### src/rtl/om_otf_converter.sv
// om_otf_converter: on-the-fly conversion of an MSD-first signed-digit stream
// z in {-1,0,+1} into an (N+1)-bit two's-complement integer equal to x*2^N.
// Uses the Q/QM register pair, so no carry propagation is needed per digit.
// Optional build macro: OM_OTF_SKIP_EN -- when defined, the first DELTA
// accepted digits after start are consumed without updating Q/QM. A nonzero
// or illegal skipped digit flags err.
module om_otf_converter #(
  parameter int N     = 8,
  parameter int DELTA = 2
) (
  input  logic         clk,
  input  logic         rst,
  input  logic         start,
  input  logic [1:0]   z,
  input  logic         z_valid,
  output logic         z_ready,
  output logic [N:0]   q,
  output logic         err,
  output logic         out_valid,
  input  logic         out_ready,
  output logic         busy
);

  localparam logic [1:0] ST_IDLE = 2'd0;
  localparam logic [1:0] ST_RUN  = 2'd1;
  localparam logic [1:0] ST_DONE = 2'd2;

`ifdef OM_OTF_SKIP_EN
  localparam int SKIP = DELTA;
`else
  // DELTA still appears so the parameter list is identical in both builds.
  localparam int SKIP = DELTA * 0;
`endif

  localparam int              TOTAL = N + SKIP;
  localparam int              CW    = $clog2(TOTAL + 1);
  localparam logic [CW-1:0]   LAST  = CW'(TOTAL - 1);

  logic [1:0]    state_q, state_d;
  logic [N:0]    acc_q, acc_d;     // Q: value of digits converted so far
  logic [N:0]    accm_q, accm_d;   // QM: always Q-1
  logic [CW-1:0] cnt_q, cnt_d;
  logic          err_q, err_d;
  logic [N:0]    res_q, res_d;

  logic          in_skip;
  logic [N:0]    acc_upd, accm_upd;
  logic          dig_pos, dig_neg, dig_bad;

  // Leading digits discarded only when the skip build is selected.
  generate
    if (SKIP > 0) begin : g_skip
      assign in_skip = (cnt_q < CW'(SKIP));
    end else begin : g_noskip
      assign in_skip = 1'b0;
    end
  endgenerate

  assign dig_pos = (z == 2'b10);
  assign dig_neg = (z == 2'b01);
  assign dig_bad = (z == 2'b11);

  // On-the-fly append: select the Q or QM prefix, never add.
  always_comb begin
    acc_upd  = {acc_q[N-1:0], 1'b0};
    accm_upd = {accm_q[N-1:0], 1'b1};
    if (dig_pos) begin
      acc_upd  = {acc_q[N-1:0], 1'b1};
      accm_upd = {acc_q[N-1:0], 1'b0};
    end else if (dig_neg) begin
      acc_upd  = {accm_q[N-1:0], 1'b1};
      accm_upd = {accm_q[N-1:0], 1'b0};
    end
  end

  // Next-state logic for the IDLE/RUN/DONE controller and datapath.
  always_comb begin
    state_d = state_q;
    acc_d   = acc_q;
    accm_d  = accm_q;
    cnt_d   = cnt_q;
    err_d   = err_q;
    res_d   = res_q;
    case (state_q)
      ST_IDLE: begin
        if (start) begin
          acc_d   = '0;
          accm_d  = '1;
          cnt_d   = '0;
          err_d   = 1'b0;
          state_d = ST_RUN;
        end
      end
      ST_RUN: begin
        if (z_valid) begin
          cnt_d = cnt_q + CW'(1);
          if (in_skip) begin
            if (z != 2'b00) err_d = 1'b1;
          end else begin
            acc_d  = acc_upd;
            accm_d = accm_upd;
            if (dig_bad) err_d = 1'b1;
          end
          if (cnt_q == LAST) begin
            state_d = ST_DONE;
            res_d   = acc_upd;
          end
        end
      end
      ST_DONE: begin
        if (out_ready) state_d = ST_IDLE;
      end
      default: state_d = ST_IDLE;
    endcase
  end

  // State registers with asynchronous clear.
  always_ff @(posedge clk or posedge rst) begin
    if (rst) begin
      state_q <= ST_IDLE;
      acc_q   <= '0;
      accm_q  <= '0;
      cnt_q   <= '0;
      err_q   <= 1'b0;
      res_q   <= '0;
    end else begin
      state_q <= state_d;
      acc_q   <= acc_d;
      accm_q  <= accm_d;
      cnt_q   <= cnt_d;
      err_q   <= err_d;
      res_q   <= res_d;
    end
  end

  assign z_ready   = (state_q == ST_RUN);
  assign out_valid = (state_q == ST_DONE);
  assign busy      = (state_q != ST_IDLE);
  assign q         = res_q;
  assign err       = err_q;

endmodule
### config.mk
export PLATFORM = asap7
export DESIGN_NAME = om_otf_converter
export DESIGN_NICKNAME = d
export VERILOG_FILES = /design/src/rtl/om_otf_converter.sv
export SDC_FILE = /design/constraint.sdc
export NUM_CORES = 1
export LEC_CHECK = 0
export BUFFER_PORTS_ARGS = -buffer_cell BUFx2_ASAP7_75t_R
export CAP_MARGIN = 20
export CORE_AREA = 1 1 8.1 8.3
export CORNER = TC
export DETAILED_ROUTE_END_ITERATION = 8
export DIE_AREA = 0 0 9.1 9.3
export GPL_ROUTABILITY_DRIVEN = 0
export PLACE_DENSITY = 0.76
export SETUP_SLACK_MARGIN = 30.0
export SYNTH_ARGS = -nofsm -noshare
export SYNTH_HDL_FRONTEND = slang
export SYNTH_SLANG_ARGS = --single-unit
### constraint.sdc
# times in ps, capacitances in fF
create_clock -name clk -period 325 [get_ports clk]
set_clock_uncertainty 15 [all_clocks]
set_input_delay 65 -clock clk [delete_from_list [all_inputs] [get_ports clk]]
set_output_delay 65 -clock clk [all_outputs]
set_load 0.5 [all_outputs]
* Word-level counts from Yosys, hierarchy flattened *
Index checks and enable logic that the tools add are counted.

storage, ports and cells
  register bits after elaboration = 32
  input bits = 7
  output and inout port bits = 13
  word-level logic and storage cells = 47

cells by class
  add/subtract/negate cells = 1
  equal/unequal tests = 11
  multiplexer cells = 22
  reductions and logical operators = 7

operators by type and width
  cell                   count
  $mux W8                5
  $pmux W8 S2            2
  $mux W9                2
  $mux W2                4
  $mux W4                2
  $pmux W4 S2            1
  $reduce_and A4 Y1      2
  $eq A2 B2 Y1 const B   3
  $ne A2 B1 Y1 const B   3
  $pmux W2 S3            1
  $reduce_and A3 Y1      2
  $add A4 B1 Y4 const B  1
  $eq A2 B1 Y1 const B   2
  $eq A4 B3 Y1 const B   1
  $mux W1                4
  $ne A2 B2 Y1 const B   2
  $reduce_bool A2 Y1     2
  $logic_not A2 Y1       1
  $pmux W1 S2            1

* Depth between registers and ports, before layout *
Gate-level depths: netlist of run 1.

  word-level depth = 5
  mapped depth = 6
  mapped depth without buffers = 4

* Least setup slack after synthesis of run 1 *
OpenSTA, ideal clock, no wires.

  path type = register to register
  start = register cnt_q[0]
  end = register res_q[1], in the netlist q[1]
  setup time = 23.9 ps
  data arrival time = 219.5 ps
  required time = 286.1 ps
  setup slack = 66.6 ps
  stages on the path, launching flop included = 6
  buffers on the path = 1
  clock period less this slack = 258.4 ps
  cells stage by stage = DFFASRHQNx1 > OR3x1 > OR4x2 > BUFx6f > AND2x2 > AOI21x1

between the ends
  word-level cells in the longest chain between the ends = 2

ends and longest elaborated chain
  element                             line  source
  start: declaration                  42    logic [CW-1:0] cnt_q, cnt_d;
  start signal: assignment            130   cnt_q <= cnt_d;
  $eq A4 B3 Y1                        104   if (cnt_q == LAST) begin
  $reduce_and A3 Y1 (no source line)  -
  end signal: assignment              132   res_q <= res_d;
  end: declaration                    44    logic [N:0] res_q, res_d;

Every way passes these cells.
A chain may end at the register's enable or synchronous reset.

* Worst setup path in the final report of run 1 *
  start = register state_q[1]
  end = output z_ready

between the ends
  word-level cells in the longest chain between the ends = 1

ends and longest elaborated chain
  element                   line  source
  start: declaration        39    logic [1:0] state_q, state_d;
  start signal: assignment  127   state_q <= state_d;
  $eq A2 B1 Y1              136   assign z_ready = (state_q == ST_RUN);
  end: declaration          16    output logic z_ready,

Every way passes these cells.

==> results.md, run 1 <==
- The flow ran to the end, and the final reports show no timing, DRC or antenna violations.
- The number of different library cells used by synthesis comes to 27.
- TritonCTS built the clock tree.
- After synthesis the cells add up to 24.1 sq um.
- Across all hold checks on the routed design, the worst slack comes to 18.6 ps.
- Setup violations remaining at the end of the flow were counted as 0.
- The worst min-delay path category is input port to register.
- The relative max-transition margin is 0.693.
- For this design the ratio of total power to cell area is 15,400 nW/um^2.
- The share of synthesized area occupied by flip-flops and latches is 0.504.
- The post-CTS setup repair buffer count is 0.
- The worst path meets setup with 36.1 ps of slack.
- The peak fanout along the critical path is 9.
- The fraction of layout cells with a size suffix above 1 is 0.252.
- The cell internal power dissipation is 0.291 mW.
- The kind of critical path is register to output pin.
- Clock tree synthesis selected as its root buffer the cell BUFx2.
- The portion of total power attributed to sequential cells is 0.484.
- For this design the total switching power over the nets is 0.149 mW.
- At the worst endpoint, the arrival time is 209 ps.
- The final clock period utilization by the worst path is 0.889.
- After clock tree synthesis, the clock-pin slew on the worst setup and hold paths is 30 ps.
- From bottom edge to top edge, the die measures 9.30 um.
- The cell taking the most area after synthesis is DFFASRHQNx1.
- Once layout is done, the placed cells without fillers occupy 28.5 sq um.
- The area of the die is 84.6 sq um.
- Counting instances, the worst hold path has a depth of 3.
- The mean number of vias per cell is 6.19.
- The number of flip-flops and latches in the synthesized netlist is 32.
- The area fraction of the dominant cell type after synthesis is 0.504.
- CTS saw 32 sinks.
- The worst setup path is launched from a register.
- The worst register-to-register path ends at cnt_q[3].
- The post-place setup slack is 36.7 ps.
- Port buffering added 19 buffers.
- The region available for standard cell placement spans 49.7 sq um.
- The number of buffers inserted by hold repair at cts is 0.
- At the later pin of the worst-skew pair, clock insertion delay measures 51 ps.
- The async set or reset register ratio after synthesis is 1.00.
- The required time of the worst setup path is 245 ps.
- Total power for the finished layout comes to 0.440 mW.
- The worst-case register-to-register setup slack is 45 ps.
- The detailed router placed 1,622 vias in this run.
- The routed design could run at a clock period as short as 289 ps.
- The global-route wire length before repair is 696 um.
- The detailed router's first-iteration violation count is 50.
- The number of resized instances in the post-cts repair step is 0.
- The switching share of total power is 0.338.
- The mean area per synthesized cell is 0.153 sq um.
- The startpoint identified for the worst hold timing path is out_ready.
- After detailed routing, the number of remaining DRC violations is 0.
- In this run the core area contains 26 standard-cell rows.
- The post-detailed-placement cell area is 27.8 sq um.
- The horizontal die dimension is 9.10 um.
- Setup repair after global routing left no endpoint under its margin.
- Max-cap violations in this run came to 0.
- At the pin with the least slew margin, the transition time is 98.1 ps.
- For this run, the number of Yosys warnings is 1.
- In the global route stage, overall resource usage came out at 0.0654.
- In the final timing run, aggregate negative setup slack is 0 ps.
- The static leakage power is 18.5 nW.
- After synthesis, the cell types taking the most area are DFFASRHQNx1 50%, AO21x1 6.9%, AND3x1 6.2%.
- Derived from the worst setup path, the maximum achievable clock frequency is 3460 MHz.
- The CTS H-tree depth is 2.
- TritonCTS created 5 clock buffers.
- The instance count of the mapped netlist is 157.
- The first TritonRoute pass finished after 2 iterations.
- The total half-perimeter wirelength after legalization and detailed placement is 309 um.
- The largest net degree at the start of global routing is 33.
- The cell with the most instances after synthesis is DFFASRHQNx1.
- The net total in the final layout is 217.
- The commonest register cell after synthesis is DFFASRHQNx1.
- The part of the total power dissipated in the clock network is 0.169.
- Of the total power, combinational logic draws 0.347.
- After detailed placement, the design holds a cell count of 255.
- The final routed wire length divided by cell count is 1.57 um.
- In this run the critical register-to-register path is launched from cnt_q[0].
- Measured in cells, the most critical reg-to-reg path has a length of 4.
- The final number of hold-violating endpoints is 0.
- The sort of element at the end of the critical path is an output pin.
- The via count of the first global-routing pass is 1,473.
- The diode insertion count for antenna repair is 0.
- The max-slew violation total from the final report is 0.
- In this run the remaining antenna-violating nets after routing total 0.
- Once layout is complete, the utilization of the core stands at 0.574.
- By count the netlist is led by 32 x DFFASRHQNx1, 19 x AO21x1, 18 x INVx1.
- The final wirelength is 412 um.
- The effective utilization at floorplan is 0.484.
- The clock tree buffer depth is 2.
- IR analysis of the VDD net gives a maximum drop of 2.54 mV.
- The number of top-level pins is 20.
- The hold-critical path endpoint is state_q[1].
- Summed over all layers, the global routing overflow is 0.
- From synthesis to final layout, the design area changed by 18.4%.
- The count of cells in the finished layout, fillers not included, comes to 262.
worst max-delay path, cell delays in order (launching register included):
cell	delay [ps]
DFFASRHQNx1	77
BUFx3	38
AND2x2	24
BUFx2	18
how the worst max path moves through the flow:
| stage | startpoint | to | slack (ps) | cells past startpoint |
|---|---|---|---|---|
| after global routing | state_q[1] | z_ready | 31 | 3 |
| after CTS | cnt_q[0] | cnt_q[3] | 37 | 4 |
| final | state_q[1] | z_ready | 36 | 3 |
| after detailed placement | cnt_q[0] | cnt_q[3] | 37 | 4 |
| after global placement | cnt_q[0] | cnt_q[3] | 41 | 4 |
| after floorplan | cnt_q[0] | q[1] | 67 | 5 |
power groups by stage:
stage / logic, mW / clock network (mW) / registers, mW
2_1_floorplan: 0.129 / 0 / 0.211
3_3_place_gp: 0.151 / 0 / 0.216
3_5_place_dp: 0.153 / 0 / 0.217
4_1_cts: 0.153 / 0.0749 / 0.213
5_1_grt: 0.161 / 0.0786 / 0.216
6_report: 0.153 / 0.0742 / 0.213
flip-flops by register name, summed over array words and instances, names as in the netlist:
name	cells
accm_q	8
err	1
acc_q	8
state_q	2
q	9
cnt_q	4
layout by cell type, fill, tap and decap left out, types with 2 or more instances in the layout:
cell	netlist	routed
OAI22x1	7	7
DFFASRHQNx1	32	32
INVx1	18	18
AO21x1	19	19
BUFx3	0	3
TIEHIx1	1	32
AND3x1	17	17
AND2x2	10	10
NAND2x1	6	6
BUFx8	0	2
NAND2x2	2	2
OR4x2	2	2
AOI21x1	8	8
NOR2x1	6	6
OR3x1	2	2
AOI22x1	7	7
OA21x2	4	4
BUFx2	2	24
per-layer routing:
| metal | up-vias | global-route usage | wire (um) |
|---|---|---|---|
| M1 | 610 | - | - |
| M2 | 895 | 0.163 | 165 |
| M3 | 98 | 0.112 | 192 |
| M4 | 19 | 0.0252 | 40 |
| M5 | 0 | 0.0245 | 13 |
| M6 | 0 | 0 | 0 |
| M7 | - | 0 | 0 |
kinds of logic (layout without fill, tap and decap cells):
group                  count (synthesis)  in the layout  share of synthesized area
flip-flops                            32             32                      0.504
XOR/XNOR                               1              1                    0.00667
buffers and inverters                 26             48                     0.0691
other                                  1             32                    0.00182
AND/OR/NAND/NOR                       47             47                      0.179
AO/OA/AOI/OAI                         50             50                      0.239
final cells by class:
type | instances | area (sq um)
flip-flops and latches | 32 | 12.1
clock buffers | 7 | 0.714
fillers | 268 | 21.2
repair buffers | 22 | 1.65
tie cells | 32 | 1.40
multi-input cells | 98 | 10.2
well taps | 52 | 1.52
inverters | 19 | 0.860
(Power assumes the default switching activity.)
==> run 2, diff against run 1 <==
--- a/config.mk
+++ b/config.mk
@@ -13,6 +13,7 @@
 export DIE_AREA = 0 0 9.1 9.3
 export GPL_ROUTABILITY_DRIVEN = 0
 export PLACE_DENSITY = 0.76
+export RECOVER_POWER = 100
 export SETUP_SLACK_MARGIN = 30.0
 export SYNTH_ARGS = -nofsm -noshare
 export SYNTH_HDL_FRONTEND = slang
==> run 2 against run 1 <==
  * Wire length unchanged
  * Core utilization fell by 0.23 points
  * Count of clock-buffer cells in the layout unchanged
  * First-iteration DRC count increased by 8.0%
  * Critical endpoint is now cnt_q[3]
  * Highest routed layer unchanged
==> results.md, run 2 (synthesis gave the netlist of run 1 again) <==
- The run finished with clean final reports.
- The number of top-level pins was 20 (unchanged).
- The relative max-transition margin is 0.562 (-0.131).
- The reg-to-reg critical path endpoint is cnt_q[3].
- The final worst hold slack is 18.6 ps (+0.0485 ps).
- The setup TNS is 0 ps (unchanged).
- The clock-pin slew reported for the worst setup and hold paths after clock tree synthesis came to 30 ps (about the same).
- The core area was 49.7 sq um (unchanged).
- The total power is 0.439 mW (-0.21%).
- The cell internal power dissipation is 0.291 mW (-0.18%).
- The fraction of layout cells with a size suffix above 1 is 0.243 (-0.00952).
- The M3 wirelength from detailed routing is 192 um (unchanged).
- The peak fanout along the critical path was 12 (+3).
- The final number of hold-violating endpoints was 0 (unchanged).
- In the layout the commonest cells are 32 x DFFASRHQNx1, 32 x TIEHIx1, 27 x BUFx2.
- The utilization after layout was 0.571 (-0.00235).
- The post-layout worst setup margin came to 29.1 ps (-7.00 ps).
- The net switching power of the design is 0.148 mW (-0.27%).
- The count of cells along the worst hold path is 3 (unchanged).
- The area of the die is 84.6 sq um (unchanged).
- The switching share of total power is 0.338 (about the same).
- The path class of the tightest hold or removal check is input port to register.
- The net total in the final layout came to 217 (unchanged).
- The number of design rule violations left after detail routing is 0 (unchanged).
- The filler-free cell count of the finished design is 262 (unchanged).
- The post-CTS setup repair buffer count is 0 (unchanged).
- The final clock period utilization by the worst path was 0.911 (+0.0215).
- The number of resized instances in the post-cts repair step is 0 (unchanged).
- The worst reg-to-reg path cell count is 4 (unchanged).
- The number of buffers inserted by hold repair at cts came to 0 (unchanged).
- The detailed router's first-iteration violation count is 54 (+8.0%).
- The number of violations of the max-capacitance limit is 0 (unchanged).
- The final wirelength was 412 um (unchanged).
- The worst setup path is launched from a register.
- The final routed wire length divided by cell count is 1.57 um (unchanged).
- The peak per-stage delay on the critical path was 79 ps (+3 ps).
- The required time of the worst setup path is 348 ps (+103 ps).
- The later-pin clock latency in the skew report came to 51 ps (about the same).
- The port buffer count is 19 (unchanged).
- The total half-perimeter wirelength after legalization and detailed placement is 309 um (unchanged).
- The clock tree buffer depth is 2 (unchanged).
- The max-slew violation total from the final report is 0 (unchanged).
- The count of placed standard cells including taps was 255 (unchanged).
- The portion of total power attributed to sequential cells is 0.485 (about the same).
- Clock tree synthesis selected as its root buffer the cell BUFx2.
- The summed area of non-filler cells in the final layout is 28.4 sq um (-0.41%).
- The via count of the first global-routing pass is 1,473 (unchanged).
- The number of buffers inserted during clock tree synthesis is 5 (unchanged).
- The startpoint identified for the worst hold timing path is out_ready.
- The share of total power in combinational logic is 0.346 (about the same).
- The area of combinational cells with multiple inputs is 10.1 sq um (-0.71%).
- The global-route usage over all layers is 0.0654 (unchanged).
- The static leakage power is 18.3 nW (-1.5%).
- The time the worst path needs with I/O delays and setup came to 296 ps (+7.00 ps).
- The area of all sequential standard cells came to 12.1 sq um (unchanged).
- The wire length on M2 is 163 um (-1.2%).
- The global-route wire length before repair is 696 um (unchanged).
- The sort of element at the end of the critical path is a register.
- The hold-critical path endpoint is state_q[1].
- The power density relative to cell area was 15,500 nW/um^2 (+0.20%).
- The signal on the critical path passes through OR3x1 > OR4x1 > INVx3 > AO221x2.
- The worst-margin pin slew is 140 ps (+42.0 ps).
- The length of the first detailed-routing pass in iterations came to 2 (unchanged).
- The largest net degree at the start of global routing came to 33 (unchanged).
- The horizontal die dimension was 9.10 um (unchanged).
- The CTS H-tree depth was 2 (unchanged).
- The wire length on M4 was 42 um (+5.0%).
- The total setup violations reported at the end of the flow is 0 (unchanged).
- The launching point of the worst reg2reg path is cnt_q[0].
- The TritonCTS sink count is 32 (unchanged).
- The effective utilization at floorplan came to 0.484 (unchanged).
- The top metal layer carrying routed signals is M5.
- The diode insertion count for antenna repair is 0 (unchanged).
- The worst endpoint data arrival time is 319 ps (+110 ps).
- The number of flip-flops in the largest register came to 9 (unchanged).
- The part of the total power dissipated in the clock network is 0.169 (about the same).
- The critical path's slowest cell is DFFASRHQNx1.
- The residual antenna-violating net count after detailed routing is 0 (unchanged).
- From synthesis to final layout, the design area changed by 17.9%.
- The count of vias placed by the detailed router is 1,622 (unchanged).
- Setup repair after global routing left no endpoint under its margin.
- The mean number of vias per cell is 6.19 (unchanged).
- The fmax was 3380 MHz (-2.4%).
- The worst ir drop on vdd is 2.53 mV (-0.44%).
- The filler cell count in the final layout came to 270 (+0.75%).
- The placement row count is 26 (unchanged).
- The aggregate global routing overflow came to 0 (unchanged).
- The post-place setup slack is 36.7 ps (unchanged).
- The worst-case register-to-register setup slack came to 29 ps (-16 ps).
- TritonCTS built the clock tree.
- The critical path is of the register to register type.
- The die extent in y is 9.30 um (unchanged).
- The post-detailed-placement cell area was 27.8 sq um (unchanged).
run 2: cell types whose count changed in the layout (fill, tap and decap cells not counted):
| cell | before | now |
|---|---|---|
| BUFx2 | 24 | 27 |
| BUFx3 | 3 | 0 |
| NAND2x1 | 6 | 7 |
| NAND2x2 | 2 | 1 |
| OR4x1 | 0 | 1 |
| OR4x2 | 2 | 1 |
run 2: how the worst max path moves through the flow:
| stage | slack (ps) | end | depth (start not counted) | startpoint |
|---|---|---|---|---|
| after detailed placement | 37 | cnt_q[3] | 4 | cnt_q[0] |
| after CTS | 37 | cnt_q[3] | 4 | cnt_q[0] |
| after global routing | 19 | cnt_q[3] | 4 | cnt_q[0] |
| after floorplan | 67 | q[1] | 5 | cnt_q[0] |
| after global placement | 41 | cnt_q[3] | 4 | cnt_q[0] |
| final | 29 | cnt_q[3] | 4 | cnt_q[0] |
run 2: layout make-up:
class,count,share of cell area
sequential,32,0.428
multi-input combinational,98,0.358
timing repair buffer,22,0.0565
tap,52,0.0534
tie,32,0.0493
inverter,19,0.0303
clock buffer,7,0.0252
run 2: power groups by stage:
stage / registers [mW] / logic (mW) / clock network [mW]
floorplan: 0.211 / 0.129 / 0
global placement: 0.216 / 0.151 / 0
detailed placement: 0.217 / 0.153 / 0
CTS: 0.213 / 0.153 / 0.0749
global route: 0.216 / 0.160 / 0.0786
finish: 0.213 / 0.152 / 0.0742
run 2: layer usage:
layer | track usage | vias up
M7 | 0 | -
M6 | 0 | 0
M5 | 0.0245 | 0
M4 | 0.0252 | 19
M3 | 0.112 | 103
M2 | 0.163 | 890
M1 | - | 610
run 2: worst max-delay path: cells and delay by family, from the launching register on:
family	cells	cell delay (ps)
compound gates	1	33
buf+inv	1	39
flops	1	79
simple gates	2	115
==> run 3, diff against run 2 <==
--- a/config.mk
+++ b/config.mk
@@ -5,14 +5,15 @@
 export SDC_FILE = /design/constraint.sdc
 export NUM_CORES = 1
 export LEC_CHECK = 0
+export ABC_AREA = 1
 export BUFFER_PORTS_ARGS = -buffer_cell BUFx2_ASAP7_75t_R
 export CAP_MARGIN = 20
-export CORE_AREA = 1 1 8.1 8.3
+export CORE_AREA = 1 1 8.6 8.8
 export CORNER = TC
 export DETAILED_ROUTE_END_ITERATION = 8
-export DIE_AREA = 0 0 9.1 9.3
+export DIE_AREA = 0 0 9.6 9.8
 export GPL_ROUTABILITY_DRIVEN = 0
-export PLACE_DENSITY = 0.76
+export PLACE_DENSITY = 0.77
 export RECOVER_POWER = 100
 export SETUP_SLACK_MARGIN = 30.0
 export SYNTH_ARGS = -nofsm -noshare
==> run 3 against run 2 <==
  * Sequential power rose by 11%
  * Via count up 6.8%
  * Sequential share of layout area decreased by 5.7 points
  * Global-route usage about the same
  * Cell count increased by 19%
  * Clock power rose by 4.2%
  * Sequential cell count is the same
  * Core utilization increased by 0.14 points
  * Critical path depth is the same
  * Synthesized cell count increased by 23%
  * Area after synthesis rose by 17%
  * Critical path type is now register to output pin
==> results.md, run 3 <==
- The run finished with clean final reports.
- The net switching power of the design is 0.254 mW (+72%).
- The port buffer count was 19 (unchanged).
- The slowest stage of the critical path is the DFFASRHQNx1 cell.
- The residual antenna-violating net count after detailed routing is 0 (unchanged).
- The total power was 0.602 mW (+37%).
- The CTS tree is done.
- The top cell types in the final layout, fill and taps aside, are 44 x NAND2x1, 32 x DFFASRHQNx1, 32 x TIEHIx1.
- The via count of the first global-routing pass is 1,706 (+16%).
- The tree is rooted in a BUFx2.
- The detailed router's first-iteration violation count is 33 (-39%).
- The aggregate global routing overflow is 0 (unchanged).
- The final number of hold-violating endpoints came to 0 (unchanged).
- The diode insertion count for antenna repair is 0 (unchanged).
- The time the worst path needs with I/O delays and setup was 293 ps (-3.19 ps).
- The share of total power in combinational logic came to 0.479 (+0.133).
- The power density relative to cell area is 18,400 nW/um^2 (+19%).
- The die extent in y came to 9.80 um (+5.4%).
- The worst ir drop on vdd was 3.07 mV (+21%).
- The CTS H-tree depth is 2 (unchanged).
- The TritonCTS sink count is 32 (unchanged).
- The yosys synthesis warning count is 1 (unchanged).
- By count the netlist is led by 44 x NAND2x1, 32 x DFFASRHQNx1, 22 x OAI21x1.
- The M3 track demand over resource is 0.128 (+0.0157).
- The later-pin clock latency in the skew report is 52 ps (about the same).
- The final wirelength is 442 um (+7.3%).
- The global-route usage over all layers came to 0.0652 (-0.000170).
- The critical path goes through BUFx2 > INVx1 > NOR2x2 > BUFx2.
- In this run the critical register-to-register path is captured at q[6].
- Setup repair after global routing left no endpoint under its margin.
- The start point of the critical path is state_q[1].
- The setup TNS is 0 ps (unchanged).
- The static leakage power was 20.1 nW (+10%).
- The most common cell in the synthesized netlist is NAND2x1.
- The capture point of the worst path is z_ready.
- The clock tree buffer depth is 2 (unchanged).
- The required time of the worst setup path is 245 ps (-103 ps).
- The max-slew violation total from the final report was 0 (unchanged).
- The fmax came to 3420 MHz (+1.1%).
- The effective utilization at floorplan is 0.492 (+0.00739).
- The final routed wire length divided by cell count was 1.42 um (-9.9%).
- The relative max-transition margin is 0.565 (+0.00308).
- The core area is 57.2 sq um (+15%).
- The final clock period utilization by the worst path is 0.901 (-0.00981).
- The peak per-stage delay on the critical path came to 59 ps (-20 ps).
- The mean number of vias per cell is 5.55 (-10%).
- The net total in the final layout is 262 (+21%).
- The commonest register cell after synthesis is DFFASRHQNx1.
- The number of flip-flops in the largest register was 9 (unchanged).
- The worst path buffer plus inverter count came to 3 (+2).
- The total standard cell area after synthesis came to 28.1 sq um (+17%).
- The worst reg-to-reg path cell count was 6 (+2).
- The clock-pin slew reported for the worst setup and hold paths after clock tree synthesis is 30 ps (about the same).
- The count of vias placed by the detailed router came to 1,733 (+6.8%).
- The number of logic stages on the critical path including buffering came to 4 (unchanged).
- The switching share of total power is 0.423 (+0.0851).
- The area of the die is 94.1 sq um (+11%).
- The mean area per synthesized cell is 0.146 sq um (-4.9%).
- The number of distinct library cells after synthesis is 24 (-11%).
- The instance count of the mapped netlist is 193 (+23%).
- The M2 layer usage reported by global route is 0.140 (-0.0225).
- The number of violations of the max-capacitance limit came to 0 (unchanged).
- The layout-stage area growth over the synthesis result is 16.4%.
- The number of design rule violations left after detail routing is 0 (unchanged).
- The length of the first detailed-routing pass in iterations came to 3 (+1).
- The number of top-level pins is 20 (unchanged).
- The fraction of layout cells with a size suffix above 1 is 0.215 (-0.0280).
- The total half-perimeter wirelength after legalization and detailed placement is 326 um (+5.4%).
- The worst-margin pin slew was 139 ps (-0.986 ps).
- The count of cells along the worst hold path is 2 (-1).
- The worst-case register-to-register setup slack is 38 ps (+9 ps).
- The worst setup path is of the register to output pin kind.
- Summed over all instances, the cell type with the most area after synthesis is DFFASRHQNx1.
- The cell occurring most often along the worst timing path is BUFx2.
- STA classifies the critical path startpoint as a register.
- The placement row count was 28 (+7.7%).
- The M4 routing resource usage after global routing is 0.0219 (-0.00323).
- The global-route wire length before repair is 768 um (+10%).
- The horizontal die dimension was 9.60 um (+5.5%).
- The number of flip-flops and latches in the synthesized netlist is 32 (unchanged).
- The peak fanout along the critical path is 4 (-8).
- The worst register-to-register path begins at cnt_q[0].
- The portion of total power attributed to sequential cells was 0.393 (-0.092).
- STA classifies the critical path endpoint as an output pin.
- The total setup violations reported at the end of the flow was 0 (unchanged).
- The part of the total power dissipated in the clock network is 0.129 (-0.040).
- The share of synthesized area occupied by flip-flops and latches is 0.432 (-0.0727).
- By area the synthesized netlist is led by DFFASRHQNx1 43%, NAND2x1 14%, OAI21x1 9.1%.
- The cell family contributing the most delay on the critical path is buffers and inverters.
- The largest net degree at the start of global routing is 33 (unchanged).
- The worst endpoint data arrival time is 213 ps (-106 ps).
- The area fraction of the dominant cell type after synthesis is 0.432 (-0.0727).
- The library cell used most frequently in the layout, excluding fill and tap cells, is NAND2x1.
- The cell internal power dissipation was 0.347 mW (+19%).
- The worst min-delay path category is input port to register.
- The routing layer with the top usage in global route is M2.
- The async set or reset register ratio after synthesis was 1.00 (unchanged).
- The number of buffers inserted during clock tree synthesis is 5 (unchanged).
run 3: repair_timing:
item,CTS,global route
hold buffers,0,0
endpoints found under the setup margin,2,1
setup buffers,3,3
gates resized for setup,0,0
pin swaps,0,1
endpoints found under the hold margin,0,0
cloned,0,0
run 3: area by class of cell:
type | instances | area (sq um)
fill | 337 | 24.4
tie | 32 | 1.40
multi-input combinational | 127 | 13.3
clock buffer | 7 | 0.714
sequential | 32 | 12.1
inverter | 28 | 1.30
tap | 56 | 1.63
timing repair buffer | 29 | 2.17
clock inverter | 1 | 0.0729
run 3: routing by layer:
metal	part of all wire	routed length, um
M7	0	0
M6	0	0
M5	0.050	22
M4	0.072	32
M3	0.51	224
M2	0.37	163
run 3: kinds of logic (layout without fill, tap and decap cells):
kind of cell | after synthesis | in the layout | synth area share
buffers and inverters | 33 | 65 | 0.0845
AOI/OAI and AO/OA | 46 | 46 | 0.197
other | 1 | 32 | 0.00156
and+or+nand+nor | 81 | 81 | 0.286
DFF | 32 | 32 | 0.432
run 3: power groups by stage:
stage	Combinational, mW	Clock (mW)	Sequential, mW
6_report	0.288	0.0773	0.236
3_3_place_gp	0.280	0	0.245
4_1_cts	0.291	0.0790	0.237
3_5_place_dp	0.282	0	0.246
5_1_grt	0.306	0.0822	0.240
2_1_floorplan	0.252	0	0.235
run 3: worst min path at each step:
stage              from          to  slack [ps]
6_report        z_valid  state_q[0]           9
4_1_cts         z_valid  state_q[0]           9
2_1_floorplan  acc_q[7]    acc_q[7]          41
3_3_place_gp   acc_q[7]    acc_q[7]          43
3_5_place_dp   acc_q[7]    acc_q[7]          44
5_1_grt         z_valid  state_q[0]           6
run 3: metrics by stage:
stage	util	hold slack (ps)	cell area, sq um	cells	worst slack [ps]
after floorplan	-	40.7	29.5	224	79.3
after global placement	0.558	43.3	31.9	298	34.0
after detailed placement	0.558	44.1	31.9	298	32.7
after CTS	0.577	8.59	33.0	309	32.3
after global routing	0.573	6.02	32.7	312	23.4
final	0.573	8.68	32.7	312	32.3
